===== src/rtl/calc_result_display.sv =====
// Result display stage: captures a calculator result, converts the integer part
// to BCD with a sequential double-dabble, and scans it onto a 5-digit 7-seg display.
module calc_result_display #(
    parameter int SCAN_DIV    = 50000,
    parameter bit SEG_ACT_LOW = 1'b1,
    parameter bit AN_ACT_LOW  = 1'b1
) (
    input  logic       clk,
    input  logic       rst_n,
    input  logic       load,
    input  logic [7:0] int_val,
    input  logic [3:0] frac1,
    input  logic [3:0] frac2,
    input  logic       show_frac,
    output logic       busy,
    output logic [6:0] seg,
    output logic       dp,
    output logic [4:0] an
);
    localparam int CW = (SCAN_DIV > 1) ? $clog2(SCAN_DIV) : 1;

    typedef enum logic {IDLE, CONV} state_t;
    state_t state, state_nxt;

    logic        accept, done;
    logic [2:0]  step;
    logic [19:0] sr, sr_adj, sr_nxt;
    logic [3:0]  f1_l, f2_l;
    logic        sf_l;
    logic [3:0]  hun, ten, uni, fr1, fr2;
    logic        sfr;

    always_ff @(posedge clk or negedge rst_n) begin
        if (!rst_n) state <= IDLE;
        else        state <= state_nxt;
    end

    always_comb begin
        state_nxt = state;
        accept    = 1'b0;
        done      = 1'b0;
        case (state)
            IDLE: if (load) begin
                accept    = 1'b1;
                state_nxt = CONV;
            end
            CONV: if (step == 3'd7) begin
                done      = 1'b1;
                state_nxt = IDLE;
            end
            default: state_nxt = IDLE;
        endcase
    end

    assign busy = (state == CONV);

    // one double-dabble step: add-3 on BCD nibbles >= 5, then shift
    always_comb begin
        sr_adj = sr;
        for (int k = 0; k < 3; k++)
            if (sr[8+4*k +: 4] >= 4'd5)
                sr_adj[8+4*k +: 4] = sr[8+4*k +: 4] + 4'd3;
        sr_nxt = sr_adj << 1;
    end

    always_ff @(posedge clk or negedge rst_n) begin
        if (!rst_n) begin
            sr   <= '0;
            step <= '0;
            f1_l <= '0;
            f2_l <= '0;
            sf_l <= 1'b0;
            hun  <= '0;
            ten  <= '0;
            uni  <= '0;
            fr1  <= '0;
            fr2  <= '0;
            sfr  <= 1'b0;
        end else begin
            if (accept) begin
                sr   <= {12'd0, int_val};
                step <= '0;
                f1_l <= frac1;
                f2_l <= frac2;
                sf_l <= show_frac;
            end else if (busy) begin
                sr   <= sr_nxt;
                step <= step + 3'd1;
            end
            if (done) begin
                hun <= sr_nxt[19:16];
                ten <= sr_nxt[15:12];
                uni <= sr_nxt[11:8];
                fr1 <= f1_l;
                fr2 <= f2_l;
                sfr <= sf_l;
            end
        end
    end

    logic [CW-1:0] cnt;
    logic [2:0]    idx, idx_nxt;
    logic          wrap;

    assign wrap    = (cnt == CW'(SCAN_DIV - 1));
    assign idx_nxt = wrap ? ((idx == 3'd4) ? 3'd0 : idx + 3'd1) : idx;

    always_ff @(posedge clk or negedge rst_n) begin
        if (!rst_n) begin
            cnt <= '0;
            idx <= '0;
        end else begin
            cnt <= wrap ? '0 : cnt + CW'(1);
            idx <= idx_nxt;
        end
    end

    // decode from the values that will be visible after this edge, so the
    // output registers switch on the same edge as the index or display update
    logic [3:0] e_h, e_t, e_u, e_f1, e_f2, dig;
    logic       e_sf, on, dot, lead_h, lead_t;
    logic [6:0] code;

    assign e_h  = done ? sr_nxt[19:16] : hun;
    assign e_t  = done ? sr_nxt[15:12] : ten;
    assign e_u  = done ? sr_nxt[11:8]  : uni;
    assign e_f1 = done ? f1_l : fr1;
    assign e_f2 = done ? f2_l : fr2;
    assign e_sf = done ? sf_l : sfr;

    always_comb begin
        dig    = e_u;
        on     = 1'b1;
        dot    = 1'b0;
        lead_h = (e_h != 4'd0);
        lead_t = lead_h || (e_t != 4'd0);
        if (!e_sf) begin
            case (idx_nxt)
                3'd0:    dig = e_u;
                3'd1:    begin dig = e_t; on = lead_t; end
                3'd2:    begin dig = e_h; on = lead_h; end
                default: on = 1'b0;
            endcase
        end else begin
            case (idx_nxt)
                3'd0:    dig = e_f2;
                3'd1:    dig = e_f1;
                3'd2:    begin dig = e_u; dot = 1'b1; end
                3'd3:    begin dig = e_t; on = lead_t; end
                3'd4:    begin dig = e_h; on = lead_h; end
                default: on = 1'b0;
            endcase
        end
        case (dig)
            4'd0:    code = 7'h3F;
            4'd1:    code = 7'h06;
            4'd2:    code = 7'h5B;
            4'd3:    code = 7'h4F;
            4'd4:    code = 7'h66;
            4'd5:    code = 7'h6D;
            4'd6:    code = 7'h7D;
            4'd7:    code = 7'h07;
            4'd8:    code = 7'h7F;
            4'd9:    code = 7'h6F;
            default: code = 7'h40;
        endcase
    end

    logic [6:0] seg_q;
    logic       dp_q;
    logic [4:0] an_q;

    always_ff @(posedge clk or negedge rst_n) begin
        if (!rst_n) begin
            seg_q <= '0;
            dp_q  <= 1'b0;
            an_q  <= '0;
        end else if (wrap || done) begin
            seg_q <= on ? code : 7'h00;
            dp_q  <= on & dot;
            an_q  <= on ? (5'd1 << idx_nxt) : 5'd0;
        end
    end

    assign seg = SEG_ACT_LOW ? ~seg_q : seg_q;
    assign dp  = SEG_ACT_LOW ? ~dp_q  : dp_q;
    assign an  = AN_ACT_LOW  ? ~an_q  : an_q;
endmodule


===== config.mk =====
export PLATFORM = asap7
export DESIGN_NAME = calc_result_display
export DESIGN_NICKNAME = d
export VERILOG_FILES = /design/src/rtl/calc_result_display.sv
export SDC_FILE = /design/constraint.sdc
export NUM_CORES = 1
export LEC_CHECK = 0
export ABC_AREA = 1
export BUFFER_PORTS_ARGS = -buffer_cell BUFx2_ASAP7_75t_R
export CAP_MARGIN = 20
export CORE_ASPECT_RATIO = 1.4
export CORE_UTILIZATION = 30
export CORNER = BC
export DETAILED_ROUTE_END_ITERATION = 7
export PLACE_DENSITY = 0.55
export SLEW_MARGIN = 20
export SYNTH_ARGS = -nofsm -noshare
export SYNTH_HDL_FRONTEND = slang
export SYNTH_SLANG_ARGS = --single-unit

===== constraint.sdc =====
# times in ps, capacitances in fF
create_clock -name clk -period 345 [get_ports clk]
set_input_delay 103.5 -clock clk [delete_from_list [all_inputs] [get_ports clk]]
set_output_delay 103.5 -clock clk [all_outputs]
set_load 10 [all_outputs]

==> qor.csv, run 1 <==
stage,metric,value,unit
run_status,status,completed,
finish,nFillCells,1214,
global_routing,grt.overflow.total,0,
placement,dpl_cell_area,84.7,um2
setup_path,cp-start-kind,flip-flop,
floorplanning,io_pins,34,
logic_synthesis,yosysTopAreaCell,DFFASRHQNx1,
pwr,powerDensity,21700,mW/mm2
detailed_routing,avgRoutedWirePerCell,1.75,um
sta,period_share,96.0,%
floorplanning,coreArea,248,um2
setup_path,endpoint_kind,flip-flop,
sta,relSlewSlack,48.8,%
sta,fin_setup_tns,0,ps
sta,setup_ws,13.8,ps
setup_path,crit_chain,NAND2x1 > NOR2x1 > NAND2x1 > NOR2x1 > NAND2x1 > NAND2x2 > BUFx6f > NOR2x2 > NOR2x2 > NAND2x1 > INVx1 > NOR2x1 > NAND2x1 > NAND2x2 > NAND2x1 > AOI21x1 > OAI21x1 > NAND2x1,
sta,rsz0062_at_grt,false,
detailed_routing,final_antenna_net_count,0,
clock_network,tritoncts,built,
setup_path,reg2reg_depth,18,
finish,ff_latch_area,32.6,um2
logic_synthesis,ys_ff_latch,86,
placement,gp_congestion,0.582,
min_path,holdCritPathClass,reg -> reg,
global_routing,grt_pass1_wl,2.32,mm
logic_synthesis,synth_compound_area_share,19.9,%
logic_synthesis,syn_inst,528,
sta,fmax,3020,MHz
logic_synthesis,synthAdderAreaFrac,0,%
logic_synthesis,synth-simple-area-share,26.8,%
global_routing,grt_pass1_vias,4649,
logic_synthesis,synthTopCellsByArea,"DFFASRHQNx1 43%, NOR2x1 7.8%, NAND2x1 6.7%",
floorplanning,dieHeight,20.7,um
placement,place_hpwl,1.07,mm
logic_synthesis,synth.top_cell.area_share,43.3,%
finish,n_antenna_cell,0,
floorplanning,die_width,15.4,um
detailed_routing,drcViolationCount,0,
pwr,p_leak,42.3,nW
clock_network,cts.clk_slew.worst_paths,22,ps
finish,drive_gt1_share,21.7,%
sta,fin_skew,4.04,ps
logic_synthesis,synth_area,75.2,um2
floorplanning,die_area,319,um2
logic_synthesis,yosys.area_share.xor_xnor,2.99,%
setup_path,r2r_slack,14,ps
placement,dp.cells,781,
setup_path,worst-path-buf-inv,2,
setup_path,cp.arrival,366,ps
clock_network,ctsHoldBuffers,0,
floorplanning,start_util,30.3,%
clock_network,cts_root_buf,BUFx4,
logic_synthesis,synth_comb_area_leader,simple AND/OR/NAND/NOR gates,
finish,nNetsFinal,684,
setup_path,worstSetupPathType,reg -> reg,
finish,finish.instance_area,87.5,um2
clock_network,cts.sinks,86,
sta,worst_pin_slew,164,ps
global_routing,grt.total_usage,5.67,%
setup_path,cp_slowest_stage_delay,55,ps
sta,period_minus_slack,331,ps
clock_network,clock_path_buffers,2,
setup_path,reg2reg_to,seg_q[3]$_DFFE_PN0P_,
logic_synthesis,syn_avg_cell_area,0.142,um2
setup_path,cp_slowest_cell,DFFASRHQNx1,
logic_synthesis,ys.flop_type,DFFASRHQNx1,
detailed_routing,firstDrtPassIters,4,
detailed_routing,drtIter0Drc,104,
setup_path,critPathTopFamily,simple AND/OR/NAND/NOR gates,
logic_synthesis,synthArstFlopShare,100,%
run,cap_violations,0,
detailed_routing,vias_per_cell,6.00,
sta,hold_slack,37.1,ps
sta,final-setup-viol-count,0,
min_path,min_to,cnt[0]$_DFF_PN0_,
global_routing,grt_max_degree,87,
sta,hold_violations,0,
floorplanning,num_rows,69,
placement,place_ws,12.0,ps
placement,io_buffers,33,
logic_synthesis,ys_seq_area_share,43.3,%
clock_network,cts_buffers,9,
clock_network,clk_latency,49,ps
finish,multiInputGateArea,37.5,um2
min_path,hold_start,cnt[0]$_DFF_PN0_,
detailed_routing,routed_wl,1.41,mm
setup_path,critPathMaxFanout,6,
pwr,ir_drop,4.70,mV
sta,maxSlewViolCount,0,
logic_synthesis,yosysUniqueCellTypes,31,
clock_network,cts.htree.levels,3,
finish,fin_cells,807,
detailed_routing,vias,4841,
setup_path,path_common_cell,NAND2x1,
min_path,worstHoldPathCells,0,
setup_path,required,380,ps
setup_path,r2r_start,cnt[11]$_DFF_PN0_,
logic_synthesis,yosys_warnings,1,
finish,area_growth,16.4,%
==> Yosys cell counts, types with 4 or more instances <==
| master | n |
|---|---|
| AND2x2 | 16 |
| AND3x1 | 16 |
| AO21x1 | 54 |
| AO22x1 | 16 |
| AOI21x1 | 15 |
| BUFx2 | 8 |
| BUFx6f | 4 |
| DFFASRHQNx1 | 86 |
| INVx1 | 63 |
| INVx2 | 7 |
| NAND2x1 | 58 |
| NAND2x2 | 7 |
| NAND3x1 | 20 |
| NOR2x1 | 67 |
| NOR2x2 | 5 |
| OA21x2 | 10 |
| OAI21x1 | 35 |
| OAI22x1 | 8 |
| OR2x2 | 6 |
| XOR2x2 | 13 |
==> worst reg2reg max path: stages (launching register included) <==
cell and delay [ps]:
DFFASRHQNx1 55, NAND2x1 17, NOR2x1 16, NAND2x1 20, NOR2x1 16, NAND2x1 18, NAND2x2 15, BUFx6f 17
NOR2x2 8, NOR2x2 13, NAND2x1 16, INVx1 9, NOR2x1 9, NAND2x1 11, NAND2x2 15, NAND2x1 10
AOI21x1 26, OAI21x1 15, NAND2x1 9
==> where the power goes <==
group	internal [mW]	switching, mW	total (mW)
clock network	0.106	0.134	0.240
logic	0.412	0.662	1.07
registers	0.502	0.0820	0.584
==> routing by layer <==
metal | up-vias | track usage [%] | part of all wire, % | wire (um)
M1 | 1888 | - | - | -
M2 | 2785 | 12.3 | 39 | 554
M3 | 145 | 12.3 | 55 | 776
M4 | 23 | 1.31 | 3.9 | 55
M5 | 0 | 1.43 | 1.9 | 27
M6 | 0 | 0 | 0 | 0
M7 | - | 0 | 0 | 0
==> how the worst max path moves through the flow <==
stage                      endpoint              start  cells past startpoint  slack [ps]
6_report       seg_q[3]$_DFFE_PN0P_  cnt[11]$_DFF_PN0_                     18          14
5_1_grt        seg_q[3]$_DFFE_PN0P_  cnt[11]$_DFF_PN0_                     18           2
4_1_cts        seg_q[0]$_DFFE_PN0P_   cnt[0]$_DFF_PN0_                     14           9
3_5_place_dp   seg_q[0]$_DFFE_PN0P_   cnt[0]$_DFF_PN0_                     14          12
3_3_place_gp   seg_q[3]$_DFFE_PN0P_   cnt[0]$_DFF_PN0_                     15          19
2_1_floorplan  seg_q[0]$_DFFE_PN0P_   cnt[4]$_DFF_PN0_                     18          31
==> flip-flops by register name (all words and copies together), names as in the netlist <==
name	count
sr	20
cnt	16
seg_q	7
an_q	5
f1_l	4
f2_l	4
fr1	4
fr2	4
hun	4
ten	4
uni	4
idx	3
step	3
busy	1
dp_q	1
sf_l	1
sfr	1
==> area by class of cell <==
class / instances / share of cell area, %
multi-input combinational: 353 / 42.9
sequential: 86 / 37.2
timing repair buffer: 56 / 5.21
tap: 138 / 4.60
tie: 86 / 4.30
inverter: 72 / 3.81
clock buffer: 12 / 1.60
clock inverter: 4 / 0.383
==> layout by cell type, fill, tap and decap left out <==
master	netlist	layout
NAND2x2	7	10
BUFx6f	4	2
NOR3x2	1	1
NAND3x1	20	20
BUFx3	1	20
XNOR2x2	1	1
AO22x1	16	16
OAI21x1	35	35
BUFx2	8	34
INVx3	1	3
OA21x2	10	10
OAI22x1	8	8
INVx4	0	1
INVx5	1	2
AOI21x1	15	15
AO21x1	54	54
XOR2x2	13	13
BUFx12	0	1
OR2x2	6	6
INVx1	63	63
BUFx4f	1	1
INVx2	7	7
NOR3x1	3	3
NOR2x1	67	67
BUFx8	0	1
BUFx4	0	9
NOR2x2	5	5
TIEHIx1	1	86
AND2x2	16	16
NAND2x1	58	55
AND2x4	1	1
DFFASRHQNx1	86	86
OA211x2	1	1
AND3x1	16	16
==> what timing repair did <==
item | 4_1_cts | 5_1_grt
endpoints found under the setup margin | 0 | 5
setup buffers | 0 | 10
gates resized for setup | 0 | 4
==> cell families (layout without fill, tap and decap cells) <==
logic type | count (synthesis) | in the layout
AOI/OAI and AO/OA | 139 | 139
xor gates and xnor gates | 14 | 14
buffers and inverters | 88 | 144
DFF | 86 | 86
other | 1 | 86
and+or+nand+nor | 200 | 200
==> per-stage QoR <==
step	total power [mW]	utilization, %
after floorplan	1.57	-
after global placement	1.66	34.1
after detailed placement	1.67	34.1
after CTS	1.91	34.8
after global routing	1.97	35.2
final	1.90	35.2
No activity file was read; power rests on OpenSTA's default activity.
==> inputs of run 2 (changes only) <==
- MAX_ROUTING_LAYER: default -> M5
- SETUP_SLACK_MARGIN: default -> 15.0
==> qor.csv, run 2 (same netlist as run 1, synthesis figures left out) <==
stage,metric,value,unit,change
run_status,status,completed,,unchanged
finish,n_antenna_cell,0,,unchanged
setup_path,r2r_start,cnt[12]$_DFF_PN0_,,was cnt[11]$_DFF_PN0_
finish,registers.top_by_ff_count,sr,,unchanged
floorplanning,num_rows,69,,unchanged
detailed_routing,firstDrtPassIters,3,,was 4
finish,drive_gt1_share,24.2,%,was 21.7%
detailed_routing,vias,4840,,was 4841
setup_path,cp-start-kind,flip-flop,,unchanged
pwr,switchingPower,0.892,mW,was 0.878 mW
finish,largest_reg_flops,20,,unchanged
clock_network,cts.sinks,86,,unchanged
floorplanning,dieHeight,20.7,um,unchanged
global_routing,grt.total_usage,7.45,%,was 5.67%
placement,io_buffers,33,,unchanged
setup_path,path_common_cell,NAND2x1,,unchanged
clock_network,cts_root_buf,BUFx4,,unchanged
detailed_routing,routed_wl,1.43,mm,was 1.41 mm
setup_path,endpoint_kind,flip-flop,,unchanged
clock_network,cts.htree.levels,3,,unchanged
detailed_routing,m4_length,54,um,was 55 um
floorplanning,start_util,30.3,%,unchanged
setup_path,cp_slowest_cell,DFFASRHQNx1,,unchanged
detailed_routing,drtIter0Drc,82,,was 104
min_path,holdCritPathClass,reg -> reg,,unchanged
setup_path,reg2reg_depth,16,,was 18
floorplanning,die_area,319,um2,unchanged
clock_network,clk_latency,49,ps,about the same
setup_path,worst-path-buf-inv,3,,was 2
sta,fmax,3140,MHz,was 3020 MHz
finish,reg_top3,"sr (20), cnt (16), seg_q (7)",,unchanged
pwr,p_leak,45.5,nW,was 42.3 nW
setup_path,critPathLaunch,cnt[12]$_DFF_PN0_,,was cnt[11]$_DFF_PN0_
detailed_routing,avgRoutedWirePerCell,1.73,um,was 1.75 um
setup_path,cp.arrival,354,ps,was 366 ps
global_routing,grt_max_degree,87,,unchanged
detailed_routing,final_antenna_net_count,0,,unchanged
detailed_routing,wirelength_m2,555,um,was 554 um
clock_network,clock_path_buffers,2,,unchanged
clock_network,tritoncts,built,,unchanged
sta,hold_violations,0,,unchanged
run,cap_violations,0,,unchanged
sta,worst_pin_slew,150,ps,was 164 ps
setup_path,required,381,ps,was 380 ps
min_path,hold_start,an_q[2]$_DFFE_PN0P_,,was cnt[0]$_DFF_PN0_
setup_path,cp_slowest_stage_delay,51,ps,was 55 ps
sta,hold_slack,38.5,ps,was 37.1 ps
floorplanning,die_width,15.4,um,unchanged
setup_path,r2r_slack,27,ps,was 14 ps
clock_network,cts_buffers,9,,unchanged
pwr,ir_drop,4.94,mV,was 4.70 mV
floorplanning,coreArea,248,um2,unchanged
min_path,worstHoldPathCells,1,,was 0
pwr,combPwrFrac,57.5,%,was 56.6%
sta,rsz0062_at_grt,true,,was false
detailed_routing,vias_per_cell,5.88,,was 6.00
min_path,min_to,an_q[2]$_DFFE_PN0P_,,was cnt[0]$_DFF_PN0_
pwr,internal_power,1.04,mW,was 1.02 mW
placement,place_hpwl,1.08,mm,was 1.07 mm
detailed_routing,drcViolationCount,0,,unchanged
pwr,power_frac_clock,12.2,%,was 12.6%
finish,final_cell_mix,"86 x DFFASRHQNx1, 86 x TIEHIx1, 66 x NOR2x1",,"was 86 x DFFASRHQNx1, 86 x TIEHIx1, 67 x NOR2x1"
finish,nNetsFinal,701,,was 684
setup_path,worstSetupPathType,reg -> reg,,unchanged
pwr,switching_share,46.1,%,was 46.3%
sta,period_share,92.3,%,was 96.0%
setup_path,crit_chain,NAND2x1 > INVx1 > NAND2x1 > NOR2x1 > AO21x2 > NAND2x2 > NOR3x1 > BUFx6f > AOI21x1 > NAND2x1 > NOR2x1 > NOR2x1 > AO21x1 > INVx1 > OAI21x1 > NAND2x1,,was NAND2x1 > NOR2x1 > NAND2x1 > NOR2x1 > NAND2x1 > NAND2x2 > BUFx6f > NOR2x2 > NOR2x2 > NAND2x1 > INVx1 > NOR2x1 > NAND2x1 > NAND2x2 > NAND2x1 > AOI21x1 > OAI21x1 > NAND2x1
sta,fin_setup_tns,0,ps,unchanged
detailed_routing,wl_m3,783,um,was 776 um
setup_path,critPathTopFamily,simple AND/OR/NAND/NOR gates,,unchanged
sta,maxSlewViolCount,0,,unchanged
setup_path,critPathMaxFanout,10,,was 6
sta,relSlewSlack,53.2,%,was 48.8%
clock_network,ctsHoldBuffers,0,,unchanged
finish,area_growth,19.3,%,was 16.4%
sta,fin_skew,3.85,ps,was 4.04 ps
global_routing,grt.overflow.total,0,,unchanged
pwr,pwr-share-seq,30.2,%,was 30.8%
global_routing,grt_pass1_vias,4718,,was 4649
floorplanning,io_pins,34,,unchanged
placement,gp_congestion,0.614,,was 0.582
global_routing,grt_pass1_wl,2.35,mm,was 2.32 mm
clock_network,cts.clk_slew.worst_paths,21,ps,was 22 ps
sta,period_minus_slack,318,ps,was 331 ps
pwr,powerDensity,21500,mW/mm2,was 21700 mW/mm2
sta,final-setup-viol-count,0,,unchanged
setup_path,reg2reg_to,seg_q[5]$_DFFE_PN0P_,,was seg_q[3]$_DFFE_PN0P_
==> run 2: changes by cell type in the layout (fill, tap and decap cells not counted), moves of 2 or more <==
cell | before | now
NAND2x2 | 10 | 12
NAND3x2 | 0 | 2
BUFx6f | 2 | 7
BUFx3 | 20 | 31
NAND3x1 | 20 | 18
==> run 2: routing by layer <==
layer / up-vias / GRT usage (%) / share of wire, %
M1: 1919 / - / -
M2: 2731 / 12.7 / 39
M3: 164 / 12.3 / 55
M4: 26 / 0.908 / 3.8
M5: 0 / 1.77 / 2.4
M6: 0 / - / 0
M7: - / - / 0
==> run 2: power by group through the flow <==
| stage | logic [mW] | registers (mW) | clock network [mW] |
|---|---|---|---|
| floorplan | 0.931 | 0.642 | 0 |
| global placement | 1.07 | 0.594 | 0 |
| detailed placement | 1.08 | 0.596 | 0 |
| CTS | 1.08 | 0.586 | 0.242 |
| global route | 1.17 | 0.592 | 0.252 |
| finish | 1.11 | 0.584 | 0.236 |
==> run 2: layout make-up <==
type / instances / area (um2)
clock buffers: 11 / 1.33
clock inverters: 4 / 0.350
fillers: 1221 / 159
inverters: 72 / 3.35
multi-input cells: 354 / 38.1
flip-flops and latches: 86 / 32.6
well taps: 138 / 4.02
tie cells: 86 / 3.76
repair buffers: 72 / 6.25
==> run 2: how the worst max path moves through the flow <==
stage / endpoint / slack (ps) / cells after the start
2_1_floorplan: seg_q[0]$_DFFE_PN0P_ / 31 / 18
3_3_place_gp: seg_q[3]$_DFFE_PN0P_ / 19 / 15
3_5_place_dp: seg_q[0]$_DFFE_PN0P_ / 12 / 14
4_1_cts: seg_q[0]$_DFFE_PN0P_ / 15 / 14
5_1_grt: seg_q[3]$_DFFE_PN0P_ / 12 / 17
6_report: seg_q[5]$_DFFE_PN0P_ / 27 / 16
==> run 2: through the flow <==
stage	power (mW)	worst slack, ps	utilization [%]	cells	area (um2)
floorplan	1.57	31.0	-	613	78.9
global placement	1.66	18.8	34.1	781	84.7
detailed placement	1.67	12.4	34.1	781	84.7
CTS	1.91	15.1	34.9	800	86.8
global route	2.01	11.6	36.1	823	89.7
finish	1.93	26.7	36.1	823	89.7
==> run 2: timing repair <==
item / in CTS / in global routing
endpoints found under the setup margin: 5 / 7
pin swaps: 2 / 10
cloned: 1 / 0
gates resized for setup: 1 / 14
setup buffers: 3 / 23
hold endpoints to repair: 0 / 0
==> inputs of run 3 (changes only) <==
- CORE_UTILIZATION: 30 -> 40
- PLACE_DENSITY: 0.55 -> 0.66
==> qor.csv, run 3 (same netlist as run 1, synthesis figures left out) <==
stage,metric,value,unit,change
finish,largest_reg_flops,20,,unchanged
pwr,powerDensity,21500,mW/mm2,about the same
clock_network,clk_latency,50,ps,was 49 ps
finish,nNetsFinal,693,,was 701
floorplanning,dieHeight,18.2,um,was 20.7 um
clock_network,ctsHoldBuffers,0,,unchanged
run_status,status,completed,,unchanged
sta,period_share,94.8,%,was 92.3%
placement,io_buffers,33,,unchanged
setup_path,r2r_start,cnt[14]$_DFF_PN0_,,was cnt[12]$_DFF_PN0_
clock_network,cts_root_buf,BUFx4,,unchanged
pwr,p_leak,44.0,nW,was 45.5 nW
clock_network,tritoncts,built,,unchanged
pwr,ir_drop,5.38,mV,was 4.94 mV
finish,final_cell_mix,"86 x DFFASRHQNx1, 86 x TIEHIx1, 67 x NOR2x1",,"was 86 x DFFASRHQNx1, 86 x TIEHIx1, 66 x NOR2x1"
sta,period_minus_slack,327,ps,was 318 ps
sta,maxSlewViolCount,0,,unchanged
global_routing,grt.total_usage,9.52,%,was 7.45%
min_path,holdCritPathClass,reg -> reg,,unchanged
finish,area_growth,18.1,%,was 19.3%
setup_path,cp-start-kind,flip-flop,,unchanged
detailed_routing,m4_length,54,um,unchanged
global_routing,grt_max_degree,62,,was 87
finish,drive_gt1_share,23.6,%,was 24.2%
sta,fin_setup_tns,0,ps,unchanged
setup_path,cp_slowest_stage_delay,50,ps,was 51 ps
setup_path,cp_slowest_cell,DFFASRHQNx1,,unchanged
setup_path,worst-path-buf-inv,2,,was 3
min_path,hold_start,an_q[2]$_DFFE_PN0P_,,unchanged
detailed_routing,vias_per_cell,6.11,,was 5.88
detailed_routing,firstDrtPassIters,4,,was 3
global_routing,grt_pass1_vias,4661,,was 4718
floorplanning,num_rows,59,,was 69
global_routing,use_m4,1.16,%,was 0.908%
setup_path,reg2reg_to,seg_q[1]$_DFFE_PN0P_,,was seg_q[5]$_DFFE_PN0P_
placement,place_hpwl,1.09,mm,was 1.08 mm
floorplanning,die_area,248,um2,was 319 um2
setup_path,endpoint_kind,flip-flop,,unchanged
finish,final_util,48.3,%,was 36.1%
finish,registers.top_by_ff_count,sr,,unchanged
placement,dp.cells,762,,was 781
detailed_routing,avgRoutedWirePerCell,1.77,um,was 1.73 um
floorplanning,coreArea,184,um2,was 248 um2
clock_network,cts_buffers,9,,unchanged
global_routing,grt.overflow.total,0,,unchanged
floorplanning,start_util,40.9,%,was 30.3%
sta,fin_skew,4.01,ps,was 3.85 ps
clock_network,cts.sinks,86,,unchanged
detailed_routing,wl_m3,802,um,was 783 um
global_routing,grt_busiest_layer,M3,,was M2
setup_path,reg2reg_depth,17,,was 16
run,cap_violations,0,,unchanged
setup_path,critPathTopFamily,simple AND/OR/NAND/NOR gates,,unchanged
placement,gp_congestion,0.626,,was 0.614
detailed_routing,drcViolationCount,0,,unchanged
detailed_routing,vias,4865,,was 4840
detailed_routing,final_antenna_net_count,0,,unchanged
global_routing,use_m2,15.0,%,was 12.7%
detailed_routing,routed_wl,1.41,mm,was 1.43 mm
finish,reg_top3,"sr (20), cnt (16), seg_q (7)",,unchanged
setup_path,critPathMaxFanout,7,,was 10
sta,relSlewSlack,66.1,%,was 53.2%
clock_network,cts.htree.levels,3,,unchanged
detailed_routing,wirelength_m2,503,um,was 555 um
global_routing,grtUsagem3,16.5,%,was 12.3%
setup_path,required,381,ps,about the same
setup_path,path_common_cell,NAND2x1,,unchanged
detailed_routing,drtIter0Drc,101,,was 82
sta,worst_pin_slew,108,ps,was 150 ps
min_path,min_to,an_q[2]$_DFFE_PN0P_,,unchanged
setup_path,worstSetupPathType,reg -> reg,,unchanged
finish,fin_cells,796,,was 823
floorplanning,io_pins,34,,unchanged
setup_path,cp.arrival,363,ps,was 354 ps
sta,hold_violations,0,,unchanged
global_routing,grt_pass1_wl,2.28,mm,was 2.35 mm
setup_path,r2r_slack,18,ps,was 27 ps
clock_network,cts.clk_slew.worst_paths,21,ps,about the same
setup_path,crit_chain,NOR2x1 > INVx1 > NOR2x1 > NAND2x1 > OAI21x1 > NAND2x2 > NOR2x2 > BUFx3 > NAND3x1 > NAND2x1 > NOR2x1 > NAND2x1 > NAND2x2 > NAND2x1 > AOI21x1 > OAI21x1 > NAND2x1,,was NAND2x1 > INVx1 > NAND2x1 > NOR2x1 > AO21x2 > NAND2x2 > NOR3x1 > BUFx6f > AOI21x1 > NAND2x1 > NOR2x1 > NOR2x1 > AO21x1 > INVx1 > OAI21x1 > NAND2x1
sta,fmax,3060,MHz,was 3140 MHz
sta,final-setup-viol-count,0,,unchanged
min_path,worstHoldPathCells,1,,unchanged
finish,n_antenna_cell,0,,unchanged
clock_network,clock_path_buffers,2,,unchanged
floorplanning,die_width,13.6,um,was 15.4 um
sta,rsz0062_at_grt,true,,unchanged
==> run 3: cell count changes in the layout (fill, tap and decap cells not counted), moves of 2 or more <==
cell	change
INVx1	-2
CKINVDCx5p33	+3
BUFx6f	-3
INVx2	+2
BUFx3	-3
==> run 3: layer usage <==
layer / vias up / part of all wire (%)
M1: 1904 / -
M2: 2766 / 36
M3: 162 / 57
M4: 33 / 3.8
M5: 0 / 3.1
M6: 0 / 0
M7: - / 0
==> run 3: layout make-up <==
type / instances / area [um2]
Clock buffer: 10 / 1.15
Sequential cell: 86 / 32.6
Multi-Input combinational cell: 353 / 37.8
Timing Repair Buffer: 65 / 5.44
Tie cell: 86 / 3.76
Inverter: 72 / 3.38
Tap cell: 118 / 3.44
Clock inverter: 6 / 1.22
Fill cell: 967 / 95.2
==> run 3: worst max path at each step <==
| stage | start | endpoint | slack (ps) | depth (start not counted) |
|---|---|---|---|---|
| 6_report | cnt[14]$_DFF_PN0_ | seg_q[1]$_DFFE_PN0P_ | 18 | 17 |
| 5_1_grt | cnt[14]$_DFF_PN0_ | seg_q[3]$_DFFE_PN0P_ | 5 | 19 |
| 4_1_cts | cnt[11]$_DFF_PN0_ | seg_q[1]$_DFFE_PN0P_ | 15 | 18 |
| 3_5_place_dp | cnt[0]$_DFF_PN0_ | seg_q[3]$_DFFE_PN0P_ | 9 | 15 |
| 3_3_place_gp | cnt[0]$_DFF_PN0_ | seg_q[3]$_DFFE_PN0P_ | 14 | 15 |
| 2_1_floorplan | cnt[4]$_DFF_PN0_ | seg_q[0]$_DFFE_PN0P_ | 31 | 18 |
==> run 3: power breakdown <==
group / switching, mW / internal [mW]
clock: 0.147 / 0.0960
combinational: 0.666 / 0.415
sequential: 0.0813 / 0.502
total: 0.894 / 1.01
==> run 3: timing repair <==
action / CTS / global route
resized for setup: 1 / 9
endpoints found under the setup margin: 6 / 7
setup buffers: 7 / 11
pin swaps: 2 / 12
cloned: 0 / 0
==> run 3: per-stage QoR <==
stage / hold slack, ps / total power [mW] / worst slack (ps) / area, um2
2_1_floorplan: 38.0 / 1.57 / 31.0 / 78.9
3_3_place_gp: 38.0 / 1.66 / 14.2 / 84.2
5_1_grt: 41.1 / 1.98 / 5.39 / 88.9
6_report: 38.8 / 1.91 / 18.0 / 88.9
4_1_cts: 39.5 / 1.91 / 15.2 / 87.4
3_5_place_dp: 39.2 / 1.67 / 9.28 / 84.2
